==> src/rtl/nasti_buf_pkg.sv <==
// Shared constants for the NASTI channel buffer: channel indices and the
// packed payload width of each channel (every field except valid/ready).
package nasti_buf_pkg;

  localparam int CH_AW = 0;
  localparam int CH_W  = 1;
  localparam int CH_B  = 2;
  localparam int CH_AR = 3;
  localparam int CH_R  = 4;

  // len + size + burst + lock + cache + prot + qos + region
  localparam int AX_FIXED_W = 8 + 3 + 2 + 1 + 4 + 3 + 4 + 4;

  function automatic int aw_width(int id_w, int addr_w, int user_w);
    return id_w + addr_w + user_w + AX_FIXED_W;
  endfunction

  function automatic int ar_width(int id_w, int addr_w, int user_w);
    return id_w + addr_w + user_w + AX_FIXED_W;
  endfunction

  function automatic int w_width(int data_w, int user_w);
    return data_w + data_w / 8 + 1 + user_w;
  endfunction

  function automatic int b_width(int id_w, int user_w);
    return id_w + 2 + user_w;
  endfunction

  function automatic int r_width(int id_w, int data_w, int user_w);
    return id_w + data_w + 2 + 1 + user_w;
  endfunction

endpackage

==> src/rtl/nasti_ar.sv <==
// NASTI read-address channel.
interface nasti_ar #(
  parameter int ID_WIDTH   = 1,
  parameter int ADDR_WIDTH = 8,
  parameter int USER_WIDTH = 1
);
  logic [ID_WIDTH-1:0]   id;
  logic [ADDR_WIDTH-1:0] addr;
  logic [7:0]            len;
  logic [2:0]            size;
  logic [1:0]            burst;
  logic                  lock;
  logic [3:0]            cache;
  logic [2:0]            prot;
  logic [3:0]            qos;
  logic [3:0]            region;
  logic [USER_WIDTH-1:0] user;
  logic                  valid;
  logic                  ready;

  modport master (output id, addr, len, size, burst, lock, cache, prot, qos,
                  region, user, valid, input ready);
  modport slave  (input id, addr, len, size, burst, lock, cache, prot, qos,
                  region, user, valid, output ready);
endinterface

==> src/rtl/nasti_aw.sv <==
// NASTI write-address channel. Handshake: a beat transfers on a rising edge
// where valid && ready; once valid is high the payload is held until then.
interface nasti_aw #(
  parameter int ID_WIDTH   = 1,
  parameter int ADDR_WIDTH = 8,
  parameter int USER_WIDTH = 1
);
  logic [ID_WIDTH-1:0]   id;
  logic [ADDR_WIDTH-1:0] addr;
  logic [7:0]            len;
  logic [2:0]            size;
  logic [1:0]            burst;
  logic                  lock;
  logic [3:0]            cache;
  logic [2:0]            prot;
  logic [3:0]            qos;
  logic [3:0]            region;
  logic [USER_WIDTH-1:0] user;
  logic                  valid;
  logic                  ready;

  modport master (output id, addr, len, size, burst, lock, cache, prot, qos,
                  region, user, valid, input ready);
  modport slave  (input id, addr, len, size, burst, lock, cache, prot, qos,
                  region, user, valid, output ready);
endinterface

==> src/rtl/nasti_b.sv <==
// NASTI write-response channel; the slave side drives payload and valid.
interface nasti_b #(
  parameter int ID_WIDTH   = 1,
  parameter int USER_WIDTH = 1
);
  logic [ID_WIDTH-1:0]   id;
  logic [1:0]            resp;
  logic [USER_WIDTH-1:0] user;
  logic                  valid;
  logic                  ready;

  modport master (input id, resp, user, valid, output ready);
  modport slave  (output id, resp, user, valid, input ready);
endinterface

==> src/rtl/nasti_r.sv <==
// NASTI read-data channel; the slave side drives payload and valid.
interface nasti_r #(
  parameter int ID_WIDTH   = 1,
  parameter int DATA_WIDTH = 8,
  parameter int USER_WIDTH = 1
);
  logic [ID_WIDTH-1:0]   id;
  logic [DATA_WIDTH-1:0] data;
  logic [1:0]            resp;
  logic                  last;
  logic [USER_WIDTH-1:0] user;
  logic                  valid;
  logic                  ready;

  modport master (input id, data, resp, last, user, valid, output ready);
  modport slave  (output id, data, resp, last, user, valid, input ready);
endinterface

==> src/rtl/nasti_w.sv <==
// NASTI write-data channel (AXI4, no write id).
interface nasti_w #(
  parameter int DATA_WIDTH = 8,
  parameter int USER_WIDTH = 1
);
  logic [DATA_WIDTH-1:0]   data;
  logic [DATA_WIDTH/8-1:0] strb;
  logic                    last;
  logic [USER_WIDTH-1:0]   user;
  logic                    valid;
  logic                    ready;

  modport master (output data, strb, last, user, valid, input ready);
  modport slave  (input data, strb, last, user, valid, output ready);
endinterface

==> src/rtl/nasti_buf_fifo.sv <==
// Single-clock FIFO for one packed channel payload. DEPTH=0 is a wire;
// otherwise valid/ready come straight from the count register.
module nasti_buf_fifo #(
  parameter int WIDTH = 1,
  parameter int DEPTH = 2
) (
  input  logic             clk,
  input  logic             rst,
  input  logic             in_valid_i,
  output logic             in_ready_o,
  input  logic [WIDTH-1:0] in_data_i,
  output logic             out_valid_o,
  input  logic             out_ready_i,
  output logic [WIDTH-1:0] out_data_o
);

  if (DEPTH == 0) begin : g_pass
    assign out_valid_o = in_valid_i;
    assign in_ready_o  = out_ready_i;
    assign out_data_o  = in_data_i;

    logic unused_clk_rst;
    assign unused_clk_rst = clk ^ rst;
  end else begin : g_fifo
    localparam int PTR_W = (DEPTH > 1) ? $clog2(DEPTH) : 1;
    localparam int CNT_W = $clog2(DEPTH + 1);
    localparam logic [PTR_W-1:0] LAST_PTR = PTR_W'(DEPTH - 1);
    localparam logic [CNT_W-1:0] FULL_CNT = CNT_W'(DEPTH);

    logic [WIDTH-1:0] mem_q [DEPTH];
    logic [PTR_W-1:0] wr_ptr_q, wr_ptr_d;
    logic [PTR_W-1:0] rd_ptr_q, rd_ptr_d;
    logic [CNT_W-1:0] count_q, count_d;
    logic             push, pop;

    // Ready ignores a same-cycle pop so no input reaches any ready/valid.
    assign in_ready_o  = (count_q != FULL_CNT);
    assign out_valid_o = (count_q != '0);
    assign out_data_o  = mem_q[rd_ptr_q];
    assign push        = in_valid_i && in_ready_o;
    assign pop         = out_valid_o && out_ready_i;

    always_comb begin
      wr_ptr_d = wr_ptr_q;
      rd_ptr_d = rd_ptr_q;
      count_d  = count_q;
      if (push) wr_ptr_d = (wr_ptr_q == LAST_PTR) ? '0 : wr_ptr_q + 1'b1;
      if (pop)  rd_ptr_d = (rd_ptr_q == LAST_PTR) ? '0 : rd_ptr_q + 1'b1;
      if (push && !pop)      count_d = count_q + 1'b1;
      else if (pop && !push) count_d = count_q - 1'b1;
    end

    always_ff @(posedge clk) begin
      if (rst) begin
        wr_ptr_q <= '0;
        rd_ptr_q <= '0;
        count_q  <= '0;
      end else begin
        wr_ptr_q <= wr_ptr_d;
        rd_ptr_q <= rd_ptr_d;
        count_q  <= count_d;
      end
    end

    always_ff @(posedge clk) begin
      if (push) mem_q[wr_ptr_q] <= in_data_i;
    end
  end

endmodule

==> src/rtl/nasti_channel_buf.sv <==
// Five independent NASTI channel FIFOs. Defining NASTI_CHANNEL_BUF_CHK_EN adds
// the err port and a sticky checker for source-side valid/payload stability.
module nasti_channel_buf
  import nasti_buf_pkg::*;
#(
  parameter int ID_WIDTH   = 1,
  parameter int ADDR_WIDTH = 8,
  parameter int DATA_WIDTH = 8,
  parameter int USER_WIDTH = 1,
  parameter int ADDR_DEPTH = 2,
  parameter int DATA_DEPTH = 2
) (
  input logic     clk,
  input logic     rst,
  nasti_aw.slave  s_aw,
  nasti_w.slave   s_w,
  nasti_b.slave   s_b,
  nasti_ar.slave  s_ar,
  nasti_r.slave   s_r,
  nasti_aw.master m_aw,
  nasti_w.master  m_w,
  nasti_b.master  m_b,
  nasti_ar.master m_ar,
  nasti_r.master  m_r
`ifdef NASTI_CHANNEL_BUF_CHK_EN
  ,
  output logic [4:0] err
`endif
);

  localparam int AW_W = aw_width(ID_WIDTH, ADDR_WIDTH, USER_WIDTH);
  localparam int W_W  = w_width(DATA_WIDTH, USER_WIDTH);
  localparam int B_W  = b_width(ID_WIDTH, USER_WIDTH);
  localparam int AR_W = ar_width(ID_WIDTH, ADDR_WIDTH, USER_WIDTH);
  localparam int R_W  = r_width(ID_WIDTH, DATA_WIDTH, USER_WIDTH);

  logic [AW_W-1:0] aw_in, aw_out;
  logic [W_W-1:0]  w_in,  w_out;
  logic [B_W-1:0]  b_in,  b_out;
  logic [AR_W-1:0] ar_in, ar_out;
  logic [R_W-1:0]  r_in,  r_out;

  assign aw_in = {s_aw.id, s_aw.addr, s_aw.len, s_aw.size, s_aw.burst, s_aw.lock,
                  s_aw.cache, s_aw.prot, s_aw.qos, s_aw.region, s_aw.user};
  assign {m_aw.id, m_aw.addr, m_aw.len, m_aw.size, m_aw.burst, m_aw.lock,
          m_aw.cache, m_aw.prot, m_aw.qos, m_aw.region, m_aw.user} = aw_out;

  assign w_in = {s_w.data, s_w.strb, s_w.last, s_w.user};
  assign {m_w.data, m_w.strb, m_w.last, m_w.user} = w_out;

  // Response channels flow downstream to upstream.
  assign b_in = {m_b.id, m_b.resp, m_b.user};
  assign {s_b.id, s_b.resp, s_b.user} = b_out;

  assign ar_in = {s_ar.id, s_ar.addr, s_ar.len, s_ar.size, s_ar.burst, s_ar.lock,
                  s_ar.cache, s_ar.prot, s_ar.qos, s_ar.region, s_ar.user};
  assign {m_ar.id, m_ar.addr, m_ar.len, m_ar.size, m_ar.burst, m_ar.lock,
          m_ar.cache, m_ar.prot, m_ar.qos, m_ar.region, m_ar.user} = ar_out;

  assign r_in = {m_r.id, m_r.data, m_r.resp, m_r.last, m_r.user};
  assign {s_r.id, s_r.data, s_r.resp, s_r.last, s_r.user} = r_out;

  nasti_buf_fifo #(.WIDTH(AW_W), .DEPTH(ADDR_DEPTH)) u_aw_fifo (
    .clk(clk), .rst(rst),
    .in_valid_i(s_aw.valid), .in_ready_o(s_aw.ready), .in_data_i(aw_in),
    .out_valid_o(m_aw.valid), .out_ready_i(m_aw.ready), .out_data_o(aw_out)
  );

  nasti_buf_fifo #(.WIDTH(W_W), .DEPTH(DATA_DEPTH)) u_w_fifo (
    .clk(clk), .rst(rst),
    .in_valid_i(s_w.valid), .in_ready_o(s_w.ready), .in_data_i(w_in),
    .out_valid_o(m_w.valid), .out_ready_i(m_w.ready), .out_data_o(w_out)
  );

  nasti_buf_fifo #(.WIDTH(B_W), .DEPTH(ADDR_DEPTH)) u_b_fifo (
    .clk(clk), .rst(rst),
    .in_valid_i(m_b.valid), .in_ready_o(m_b.ready), .in_data_i(b_in),
    .out_valid_o(s_b.valid), .out_ready_i(s_b.ready), .out_data_o(b_out)
  );

  nasti_buf_fifo #(.WIDTH(AR_W), .DEPTH(ADDR_DEPTH)) u_ar_fifo (
    .clk(clk), .rst(rst),
    .in_valid_i(s_ar.valid), .in_ready_o(s_ar.ready), .in_data_i(ar_in),
    .out_valid_o(m_ar.valid), .out_ready_i(m_ar.ready), .out_data_o(ar_out)
  );

  nasti_buf_fifo #(.WIDTH(R_W), .DEPTH(DATA_DEPTH)) u_r_fifo (
    .clk(clk), .rst(rst),
    .in_valid_i(m_r.valid), .in_ready_o(m_r.ready), .in_data_i(r_in),
    .out_valid_o(s_r.valid), .out_ready_i(s_r.ready), .out_data_o(r_out)
  );

`ifdef NASTI_CHANNEL_BUF_CHK_EN
  logic [4:0]      src_valid, src_ready, payload_chg;
  logic [4:0]      valid_q, ready_q, err_q;
  logic [AW_W-1:0] aw_hold_q;
  logic [W_W-1:0]  w_hold_q;
  logic [B_W-1:0]  b_hold_q;
  logic [AR_W-1:0] ar_hold_q;
  logic [R_W-1:0]  r_hold_q;

  assign src_valid[CH_AW] = s_aw.valid;
  assign src_valid[CH_W]  = s_w.valid;
  assign src_valid[CH_B]  = m_b.valid;
  assign src_valid[CH_AR] = s_ar.valid;
  assign src_valid[CH_R]  = m_r.valid;

  assign src_ready[CH_AW] = s_aw.ready;
  assign src_ready[CH_W]  = s_w.ready;
  assign src_ready[CH_B]  = m_b.ready;
  assign src_ready[CH_AR] = s_ar.ready;
  assign src_ready[CH_R]  = m_r.ready;

  assign payload_chg[CH_AW] = (aw_in != aw_hold_q);
  assign payload_chg[CH_W]  = (w_in  != w_hold_q);
  assign payload_chg[CH_B]  = (b_in  != b_hold_q);
  assign payload_chg[CH_AR] = (ar_in != ar_hold_q);
  assign payload_chg[CH_R]  = (r_in  != r_hold_q);

  // A stalled beat (valid && !ready last cycle) must keep valid and payload.
  always_ff @(posedge clk) begin
    if (rst) begin
      valid_q <= '0;
      ready_q <= '0;
      err_q   <= '0;
    end else begin
      valid_q <= src_valid;
      ready_q <= src_ready;
      err_q   <= err_q | (valid_q & ~ready_q & (~src_valid | payload_chg));
    end
  end

  always_ff @(posedge clk) begin
    aw_hold_q <= aw_in;
    w_hold_q  <= w_in;
    b_hold_q  <= b_in;
    ar_hold_q <= ar_in;
    r_hold_q  <= r_in;
  end

  assign err = err_q;
`endif

endmodule

==> src/flat_wrapper.sv <==
// flat-port wrapper written by rule: the top's interface ports become plain ports
module nasti_channel_buf_flat import nasti_buf_pkg::*;
#(
  parameter int ID_WIDTH   = 1,
  parameter int ADDR_WIDTH = 8,
  parameter int DATA_WIDTH = 8,
  parameter int USER_WIDTH = 1,
  parameter int ADDR_DEPTH = 2,
  parameter int DATA_DEPTH = 2
)
  (clk, rst, s_aw_id, s_aw_addr, s_aw_len, s_aw_size, s_aw_burst, s_aw_lock, s_aw_cache, s_aw_prot, s_aw_qos, s_aw_region, s_aw_user, s_aw_valid, s_aw_ready, s_w_data, s_w_strb, s_w_last, s_w_user, s_w_valid, s_w_ready, s_b_id, s_b_resp, s_b_user, s_b_valid, s_b_ready, s_ar_id, s_ar_addr, s_ar_len, s_ar_size, s_ar_burst, s_ar_lock, s_ar_cache, s_ar_prot, s_ar_qos, s_ar_region, s_ar_user, s_ar_valid, s_ar_ready, s_r_id, s_r_data, s_r_resp, s_r_last, s_r_user, s_r_valid, s_r_ready, m_aw_id, m_aw_addr, m_aw_len, m_aw_size, m_aw_burst, m_aw_lock, m_aw_cache, m_aw_prot, m_aw_qos, m_aw_region, m_aw_user, m_aw_valid, m_aw_ready, m_w_data, m_w_strb, m_w_last, m_w_user, m_w_valid, m_w_ready, m_b_id, m_b_resp, m_b_user, m_b_valid, m_b_ready, m_ar_id, m_ar_addr, m_ar_len, m_ar_size, m_ar_burst, m_ar_lock, m_ar_cache, m_ar_prot, m_ar_qos, m_ar_region, m_ar_user, m_ar_valid, m_ar_ready, m_r_id, m_r_data, m_r_resp, m_r_last, m_r_user, m_r_valid, m_r_ready);
  nasti_aw #(.ID_WIDTH(ID_WIDTH), .ADDR_WIDTH(ADDR_WIDTH), .USER_WIDTH(USER_WIDTH)) s_aw_i ();
  nasti_w #(.DATA_WIDTH(DATA_WIDTH), .USER_WIDTH(USER_WIDTH)) s_w_i ();
  nasti_b #(.ID_WIDTH(ID_WIDTH), .USER_WIDTH(USER_WIDTH)) s_b_i ();
  nasti_ar #(.ID_WIDTH(ID_WIDTH), .ADDR_WIDTH(ADDR_WIDTH), .USER_WIDTH(USER_WIDTH)) s_ar_i ();
  nasti_r #(.ID_WIDTH(ID_WIDTH), .DATA_WIDTH(DATA_WIDTH), .USER_WIDTH(USER_WIDTH)) s_r_i ();
  nasti_aw #(.ID_WIDTH(ID_WIDTH), .ADDR_WIDTH(ADDR_WIDTH), .USER_WIDTH(USER_WIDTH)) m_aw_i ();
  nasti_w #(.DATA_WIDTH(DATA_WIDTH), .USER_WIDTH(USER_WIDTH)) m_w_i ();
  nasti_b #(.ID_WIDTH(ID_WIDTH), .USER_WIDTH(USER_WIDTH)) m_b_i ();
  nasti_ar #(.ID_WIDTH(ID_WIDTH), .ADDR_WIDTH(ADDR_WIDTH), .USER_WIDTH(USER_WIDTH)) m_ar_i ();
  nasti_r #(.ID_WIDTH(ID_WIDTH), .DATA_WIDTH(DATA_WIDTH), .USER_WIDTH(USER_WIDTH)) m_r_i ();
  input logic clk;
  input logic rst;
  input wire logic [$bits(s_aw_i.id)-1:0] s_aw_id;
  input wire logic [$bits(s_aw_i.addr)-1:0] s_aw_addr;
  input wire logic [$bits(s_aw_i.len)-1:0] s_aw_len;
  input wire logic [$bits(s_aw_i.size)-1:0] s_aw_size;
  input wire logic [$bits(s_aw_i.burst)-1:0] s_aw_burst;
  input wire logic [$bits(s_aw_i.lock)-1:0] s_aw_lock;
  input wire logic [$bits(s_aw_i.cache)-1:0] s_aw_cache;
  input wire logic [$bits(s_aw_i.prot)-1:0] s_aw_prot;
  input wire logic [$bits(s_aw_i.qos)-1:0] s_aw_qos;
  input wire logic [$bits(s_aw_i.region)-1:0] s_aw_region;
  input wire logic [$bits(s_aw_i.user)-1:0] s_aw_user;
  input wire logic [$bits(s_aw_i.valid)-1:0] s_aw_valid;
  output wire logic [$bits(s_aw_i.ready)-1:0] s_aw_ready;
  input wire logic [$bits(s_w_i.data)-1:0] s_w_data;
  input wire logic [$bits(s_w_i.strb)-1:0] s_w_strb;
  input wire logic [$bits(s_w_i.last)-1:0] s_w_last;
  input wire logic [$bits(s_w_i.user)-1:0] s_w_user;
  input wire logic [$bits(s_w_i.valid)-1:0] s_w_valid;
  output wire logic [$bits(s_w_i.ready)-1:0] s_w_ready;
  output wire logic [$bits(s_b_i.id)-1:0] s_b_id;
  output wire logic [$bits(s_b_i.resp)-1:0] s_b_resp;
  output wire logic [$bits(s_b_i.user)-1:0] s_b_user;
  output wire logic [$bits(s_b_i.valid)-1:0] s_b_valid;
  input wire logic [$bits(s_b_i.ready)-1:0] s_b_ready;
  input wire logic [$bits(s_ar_i.id)-1:0] s_ar_id;
  input wire logic [$bits(s_ar_i.addr)-1:0] s_ar_addr;
  input wire logic [$bits(s_ar_i.len)-1:0] s_ar_len;
  input wire logic [$bits(s_ar_i.size)-1:0] s_ar_size;
  input wire logic [$bits(s_ar_i.burst)-1:0] s_ar_burst;
  input wire logic [$bits(s_ar_i.lock)-1:0] s_ar_lock;
  input wire logic [$bits(s_ar_i.cache)-1:0] s_ar_cache;
  input wire logic [$bits(s_ar_i.prot)-1:0] s_ar_prot;
  input wire logic [$bits(s_ar_i.qos)-1:0] s_ar_qos;
  input wire logic [$bits(s_ar_i.region)-1:0] s_ar_region;
  input wire logic [$bits(s_ar_i.user)-1:0] s_ar_user;
  input wire logic [$bits(s_ar_i.valid)-1:0] s_ar_valid;
  output wire logic [$bits(s_ar_i.ready)-1:0] s_ar_ready;
  output wire logic [$bits(s_r_i.id)-1:0] s_r_id;
  output wire logic [$bits(s_r_i.data)-1:0] s_r_data;
  output wire logic [$bits(s_r_i.resp)-1:0] s_r_resp;
  output wire logic [$bits(s_r_i.last)-1:0] s_r_last;
  output wire logic [$bits(s_r_i.user)-1:0] s_r_user;
  output wire logic [$bits(s_r_i.valid)-1:0] s_r_valid;
  input wire logic [$bits(s_r_i.ready)-1:0] s_r_ready;
  output wire logic [$bits(m_aw_i.id)-1:0] m_aw_id;
  output wire logic [$bits(m_aw_i.addr)-1:0] m_aw_addr;
  output wire logic [$bits(m_aw_i.len)-1:0] m_aw_len;
  output wire logic [$bits(m_aw_i.size)-1:0] m_aw_size;
  output wire logic [$bits(m_aw_i.burst)-1:0] m_aw_burst;
  output wire logic [$bits(m_aw_i.lock)-1:0] m_aw_lock;
  output wire logic [$bits(m_aw_i.cache)-1:0] m_aw_cache;
  output wire logic [$bits(m_aw_i.prot)-1:0] m_aw_prot;
  output wire logic [$bits(m_aw_i.qos)-1:0] m_aw_qos;
  output wire logic [$bits(m_aw_i.region)-1:0] m_aw_region;
  output wire logic [$bits(m_aw_i.user)-1:0] m_aw_user;
  output wire logic [$bits(m_aw_i.valid)-1:0] m_aw_valid;
  input wire logic [$bits(m_aw_i.ready)-1:0] m_aw_ready;
  output wire logic [$bits(m_w_i.data)-1:0] m_w_data;
  output wire logic [$bits(m_w_i.strb)-1:0] m_w_strb;
  output wire logic [$bits(m_w_i.last)-1:0] m_w_last;
  output wire logic [$bits(m_w_i.user)-1:0] m_w_user;
  output wire logic [$bits(m_w_i.valid)-1:0] m_w_valid;
  input wire logic [$bits(m_w_i.ready)-1:0] m_w_ready;
  input wire logic [$bits(m_b_i.id)-1:0] m_b_id;
  input wire logic [$bits(m_b_i.resp)-1:0] m_b_resp;
  input wire logic [$bits(m_b_i.user)-1:0] m_b_user;
  input wire logic [$bits(m_b_i.valid)-1:0] m_b_valid;
  output wire logic [$bits(m_b_i.ready)-1:0] m_b_ready;
  output wire logic [$bits(m_ar_i.id)-1:0] m_ar_id;
  output wire logic [$bits(m_ar_i.addr)-1:0] m_ar_addr;
  output wire logic [$bits(m_ar_i.len)-1:0] m_ar_len;
  output wire logic [$bits(m_ar_i.size)-1:0] m_ar_size;
  output wire logic [$bits(m_ar_i.burst)-1:0] m_ar_burst;
  output wire logic [$bits(m_ar_i.lock)-1:0] m_ar_lock;
  output wire logic [$bits(m_ar_i.cache)-1:0] m_ar_cache;
  output wire logic [$bits(m_ar_i.prot)-1:0] m_ar_prot;
  output wire logic [$bits(m_ar_i.qos)-1:0] m_ar_qos;
  output wire logic [$bits(m_ar_i.region)-1:0] m_ar_region;
  output wire logic [$bits(m_ar_i.user)-1:0] m_ar_user;
  output wire logic [$bits(m_ar_i.valid)-1:0] m_ar_valid;
  input wire logic [$bits(m_ar_i.ready)-1:0] m_ar_ready;
  input wire logic [$bits(m_r_i.id)-1:0] m_r_id;
  input wire logic [$bits(m_r_i.data)-1:0] m_r_data;
  input wire logic [$bits(m_r_i.resp)-1:0] m_r_resp;
  input wire logic [$bits(m_r_i.last)-1:0] m_r_last;
  input wire logic [$bits(m_r_i.user)-1:0] m_r_user;
  input wire logic [$bits(m_r_i.valid)-1:0] m_r_valid;
  output wire logic [$bits(m_r_i.ready)-1:0] m_r_ready;
  assign s_aw_i.id = s_aw_id;
  assign s_aw_i.addr = s_aw_addr;
  assign s_aw_i.len = s_aw_len;
  assign s_aw_i.size = s_aw_size;
  assign s_aw_i.burst = s_aw_burst;
  assign s_aw_i.lock = s_aw_lock;
  assign s_aw_i.cache = s_aw_cache;
  assign s_aw_i.prot = s_aw_prot;
  assign s_aw_i.qos = s_aw_qos;
  assign s_aw_i.region = s_aw_region;
  assign s_aw_i.user = s_aw_user;
  assign s_aw_i.valid = s_aw_valid;
  assign s_aw_ready = s_aw_i.ready;
  assign s_w_i.data = s_w_data;
  assign s_w_i.strb = s_w_strb;
  assign s_w_i.last = s_w_last;
  assign s_w_i.user = s_w_user;
  assign s_w_i.valid = s_w_valid;
  assign s_w_ready = s_w_i.ready;
  assign s_b_id = s_b_i.id;
  assign s_b_resp = s_b_i.resp;
  assign s_b_user = s_b_i.user;
  assign s_b_valid = s_b_i.valid;
  assign s_b_i.ready = s_b_ready;
  assign s_ar_i.id = s_ar_id;
  assign s_ar_i.addr = s_ar_addr;
  assign s_ar_i.len = s_ar_len;
  assign s_ar_i.size = s_ar_size;
  assign s_ar_i.burst = s_ar_burst;
  assign s_ar_i.lock = s_ar_lock;
  assign s_ar_i.cache = s_ar_cache;
  assign s_ar_i.prot = s_ar_prot;
  assign s_ar_i.qos = s_ar_qos;
  assign s_ar_i.region = s_ar_region;
  assign s_ar_i.user = s_ar_user;
  assign s_ar_i.valid = s_ar_valid;
  assign s_ar_ready = s_ar_i.ready;
  assign s_r_id = s_r_i.id;
  assign s_r_data = s_r_i.data;
  assign s_r_resp = s_r_i.resp;
  assign s_r_last = s_r_i.last;
  assign s_r_user = s_r_i.user;
  assign s_r_valid = s_r_i.valid;
  assign s_r_i.ready = s_r_ready;
  assign m_aw_id = m_aw_i.id;
  assign m_aw_addr = m_aw_i.addr;
  assign m_aw_len = m_aw_i.len;
  assign m_aw_size = m_aw_i.size;
  assign m_aw_burst = m_aw_i.burst;
  assign m_aw_lock = m_aw_i.lock;
  assign m_aw_cache = m_aw_i.cache;
  assign m_aw_prot = m_aw_i.prot;
  assign m_aw_qos = m_aw_i.qos;
  assign m_aw_region = m_aw_i.region;
  assign m_aw_user = m_aw_i.user;
  assign m_aw_valid = m_aw_i.valid;
  assign m_aw_i.ready = m_aw_ready;
  assign m_w_data = m_w_i.data;
  assign m_w_strb = m_w_i.strb;
  assign m_w_last = m_w_i.last;
  assign m_w_user = m_w_i.user;
  assign m_w_valid = m_w_i.valid;
  assign m_w_i.ready = m_w_ready;
  assign m_b_i.id = m_b_id;
  assign m_b_i.resp = m_b_resp;
  assign m_b_i.user = m_b_user;
  assign m_b_i.valid = m_b_valid;
  assign m_b_ready = m_b_i.ready;
  assign m_ar_id = m_ar_i.id;
  assign m_ar_addr = m_ar_i.addr;
  assign m_ar_len = m_ar_i.len;
  assign m_ar_size = m_ar_i.size;
  assign m_ar_burst = m_ar_i.burst;
  assign m_ar_lock = m_ar_i.lock;
  assign m_ar_cache = m_ar_i.cache;
  assign m_ar_prot = m_ar_i.prot;
  assign m_ar_qos = m_ar_i.qos;
  assign m_ar_region = m_ar_i.region;
  assign m_ar_user = m_ar_i.user;
  assign m_ar_valid = m_ar_i.valid;
  assign m_ar_i.ready = m_ar_ready;
  assign m_r_i.id = m_r_id;
  assign m_r_i.data = m_r_data;
  assign m_r_i.resp = m_r_resp;
  assign m_r_i.last = m_r_last;
  assign m_r_i.user = m_r_user;
  assign m_r_i.valid = m_r_valid;
  assign m_r_ready = m_r_i.ready;
  nasti_channel_buf #(.ID_WIDTH(ID_WIDTH), .ADDR_WIDTH(ADDR_WIDTH), .DATA_WIDTH(DATA_WIDTH), .USER_WIDTH(USER_WIDTH), .ADDR_DEPTH(ADDR_DEPTH), .DATA_DEPTH(DATA_DEPTH)) u_core (.clk(clk), .rst(rst), .s_aw(s_aw_i), .s_w(s_w_i), .s_b(s_b_i), .s_ar(s_ar_i), .s_r(s_r_i), .m_aw(m_aw_i), .m_w(m_w_i), .m_b(m_b_i), .m_ar(m_ar_i), .m_r(m_r_i));
endmodule
==> config.mk <==
export PLATFORM = asap7
export DESIGN_NAME = nasti_channel_buf_flat
export DESIGN_NICKNAME = d
export VERILOG_FILES = /design/src/rtl/nasti_buf_pkg.sv /design/src/rtl/nasti_ar.sv /design/src/rtl/nasti_aw.sv /design/src/rtl/nasti_b.sv /design/src/rtl/nasti_r.sv /design/src/rtl/nasti_w.sv /design/src/rtl/nasti_buf_fifo.sv /design/src/rtl/nasti_channel_buf.sv /design/src/flat_wrapper.sv
export SDC_FILE = /design/constraint.sdc
export NUM_CORES = 1
export LEC_CHECK = 0
export ABC_CLOCK_PERIOD_IN_PS = 235
export BUFFER_PORTS_ARGS = -buffer_cell BUFx2_ASAP7_75t_R
export CORE_MARGIN = 2
export CORE_UTILIZATION = 56
export CORNER = TC
export CTS_CLUSTER_SIZE = 12
export DETAILED_ROUTE_END_ITERATION = 8
export PLACE_DENSITY = 0.84
export SYNTH_ARGS = -nofsm -noshare
export SYNTH_HDL_FRONTEND = slang
export SYNTH_SLANG_ARGS = --single-unit
==> constraint.sdc <==
# times in ps, capacitances in fF
create_clock -name clk -period 235 [get_ports clk]
set_input_delay 35.25 -clock clk [delete_from_list [all_inputs] [get_ports clk]]
set_output_delay 35.25 -clock clk [all_outputs]
set_load 5 [all_outputs]
==> impl_metrics.py <==
metrics = {
    "status": {
        "status": "finished with violations",
        "failed_checks": "setup timing",
    },
    "detailed_routing": {
        "ant_nets": 0,
        "m3_length_um": 2950,
        "drt_iter0_markers": 297,
        "drt_wl_total_um": 5380,
        "num_vias": 14232,
        "drc": 0,
        "dr_wl_m4_um": 618,
        "post_drt_wl_per_cell_um": 2.60,
        "wirelength_m2_um": 1520,
        "dr.pass1.iters": 4,
        "vias_per_cell": 6.88,
    },
    "worst_setup_path": {
        "critPathKind": "flip-flop to primary output",
        "worstPathMaxFanout": 8,
        "reg2reg_to": "u_core.u_ar_fifo.g_fifo.mem_q[0][17]",
        "regToRegSetupSlack_ps": -7,
        "endpoint_kind": "primary output",
        "crit_path_start_kind": "flip-flop",
        "rr_startpoint": "u_core.u_ar_fifo.g_fifo.count_q[1]",
        "crit_required_ps": 200,
        "arrival_ps": 296,
        "reg2reg_depth": 6,
    },
    "synthesis": {
        "synth_ff_type": "DFFHQNx1",
        "synth_area_leader_cell": "DFFHQNx1",
        "ys_ff_latch": 237,
        "synth_cell_types": 18,
        "syn-num-nets": 1313,
        "syn-cell-area_um2": 153,
        "synth.most_common_cell": "DFFHQNx1",
        "synth.avg_cell_area_um2": 0.128,
        "synthTopCellsByCount": "DFFHQNx1, NOR2x1, AO21x1",
        "yosysSeqAreaShare_pct": 45.1,
        "ys_async_sr_fraction_pct": 0,
        "syn_inst": 1195,
        "ys_warn_count": 1,
        "synth_top_area_share_pct": 45.1,
        "yosys-top-cells-area": "DFFHQNx1, NOR2x1, AO21x1",
    },
    "timing": {
        "layout_setup_ws_ps": -96.1,
        "hold_viol_final": 0,
        "setup_viol": 146,
        "max_slew_margin_pct": 50.2,
        "period_needed_ps": 331,
        "slew_viol_final": 0,
        "rsz0062_at_grt": "true",
        "max_freq_ghz": 3.02,
        "finalClockSkew_ps": 6.66,
        "worst_slew_pin_slew_ps": 160,
        "fin_crit_sh_pct": 141,
    },
    "grt": {
        "grt-ovfl-total": 0,
        "track_usage_pct": 10.8,
        "grt_pass1_wl_um": 6130,
        "grt_pass1_vias": 12065,
        "grt_max_degree": 36,
    },
    "finish": {
        "areaGrowthSynthToFinish_pct": 51.0,
        "drive_gt1_share_pct": 58.5,
        "layout.nets": 2045,
        "num-fill-cells": 710,
        "antenna_cells": 0,
        "design_area_um2": 231,
    },
    "min_path": {
        "hold_end": "u_core.u_aw_fifo.g_fifo.count_q[0]",
        "hold_depth": 5,
        "hp-start": "m_aw_ready",
        "hold_class": "primary input to flip-flop",
    },
    "floorplan": {
        "initial_core_util_pct": 57.4,
        "die_y_um": 20.5,
        "fp.coreArea_um2": 267,
        "io_pins": 234,
        "die_w_um": 20.5,
        "rows": 60,
        "die-area_um2": 422,
    },
    "power": {
        "power_density_nw_per_um2": 20200,
        "p_leak_nw": 216,
        "vdd_drop_max_mv": 16.3,
        "power.total_w": 0.00467,
    },
    "place": {
        "place_area_um2": 168,
        "routabilityCongestion": 0.537,
        "port_buffers": 233,
        "dpl.hpwl_um": 2130,
        "place_ws_ps": 19.7,
    },
    "clock_tree": {
        "cts_root_buffer": "BUFx4",
        "clockBufferDepth": 3,
        "clk_latency_ps": 99,
        "htree_levels": 1,
        "cts_made_buffers": 28,
        "clock-sinks": 237,
        "cts_tree": "built",
        "clk_pin_slew_ps": 17,
    },
    "job": {
        "drv_cap": 0,
    },
}
[report_power, final]
group          internal, W  switching, W  total, W
Sequential         0.00158      0.000233   0.00181
Combinational     0.000995      0.000835   0.00183
Clock             0.000587      0.000445   0.00103
[repair_timing]
item,CTS,global route
setup endpoints to repair,116,146
cloned,10,11
setup buffers,23,33
resized for setup,311,167
endpoints found under the hold margin,237,93
pin swaps,6,11
hold buffers,317,125
[per-layer routing]
metal | up-vias | track usage, % | part of all wire [%]
M7 | - | 0 | 0
M6 | 0 | 0 | 0.056
M5 | 4 | 3.52 | 5.4
M4 | 253 | 4.23 | 11
M3 | 1256 | 23.9 | 55
M2 | 7470 | 20.6 | 28
M1 | 5249 | - | -
[metrics by stage]
stage	hold slack (ps)	TNS (ps)	util, %	cells
2_1_floorplan	43.4	0	-	1195
3_3_place_gp	61.5	0	63.0	1498
3_5_place_dp	61.8	0	63.0	1498
4_1_cts	-42.1	-8138	79.3	1900
5_1_grt	2.83	-9825	86.7	2069
6_report	6.26	-8630	86.7	2069
[placed cells by master, fill, tap and decap left out, drive strengths merged]
cell type,n
INV,136
AO211,3
OR3,10
OA211,15
NAND2,143
OR2,5
AOI21,10
NOR2,215
OA21,123
AO21,215
BUF,832
DFFHQN,237
XNOR2,5
[state kept, by name (all words and copies together), names as in the netlist, named ones only]
name                              cells
u_core.u_aw_fifo.g_fifo.wr_ptr_q      1
u_core.u_r_fifo.g_fifo.wr_ptr_q       1
u_core.u_b_fifo.g_fifo.wr_ptr_q       1
u_core.u_w_fifo.g_fifo.wr_ptr_q       1
u_core.u_r_fifo.g_fifo.count_q        2
u_core.u_w_fifo.g_fifo.rd_ptr_q       1
u_core.u_w_fifo.g_fifo.mem_q         22
u_core.u_r_fifo.g_fifo.rd_ptr_q       1
u_core.u_ar_fifo.g_fifo.wr_ptr_q      1
u_core.u_b_fifo.g_fifo.mem_q          8
u_core.u_aw_fifo.g_fifo.rd_ptr_q      1
u_core.u_aw_fifo.g_fifo.count_q       2
u_core.u_ar_fifo.g_fifo.rd_ptr_q      1
u_core.u_ar_fifo.g_fifo.mem_q        78
u_core.u_aw_fifo.g_fifo.mem_q        78
u_core.u_r_fifo.g_fifo.mem_q         26
u_core.u_b_fifo.g_fifo.count_q        2
u_core.u_w_fifo.g_fifo.count_q        2
u_core.u_ar_fifo.g_fifo.count_q       2
u_core.u_b_fifo.g_fifo.rd_ptr_q       1
[critical path, stage by stage, from the launching register on]
cell and delay [ps]:
DFFHQNx2 72, BUFx6f 28, BUFx12f 20, NAND2x2 18, OA21x2 26, BUFx6f 20
[worst max path at each step]
| stage | start | to | depth (start not counted) |
|---|---|---|---|
| after floorplan | u_core.u_ar_fifo.g_fifo.count_q[0] | u_core.u_ar_fifo.g_fifo.mem_q[0][29] | 6 |
| after detailed placement | flip-flop | m_ar_len[3] | 4 |
| final | flip-flop | m_ar_len[4] | 5 |
| after global routing | flip-flop | m_ar_len[4] | 5 |
| after global placement | flip-flop | m_ar_len[3] | 4 |
| after CTS | flip-flop | m_ar_region[2] | 4 |
[final cells by class]
type | count | area [µm²] | share of cell area [%]
tap | 120 | 3.50 | 1.51
multi-input combinational | 744 | 74.1 | 32.0
timing repair buffer | 780 | 71.1 | 30.7
clock buffer | 52 | 7.55 | 3.26
inverter | 136 | 6.07 | 2.62
sequential | 237 | 69.2 | 29.9
[logic make-up after synthesis]
family | Yosys count | synth area share [%]
xor gates and xnor gates | 5 | 0.523
and+or+nand+nor | 373 | 21.3
buffers and inverters | 217 | 10.0
DFF | 237 | 45.1
AOI/OAI and AO/OA | 363 | 23.1
Power figures use the tool's default switching activity.
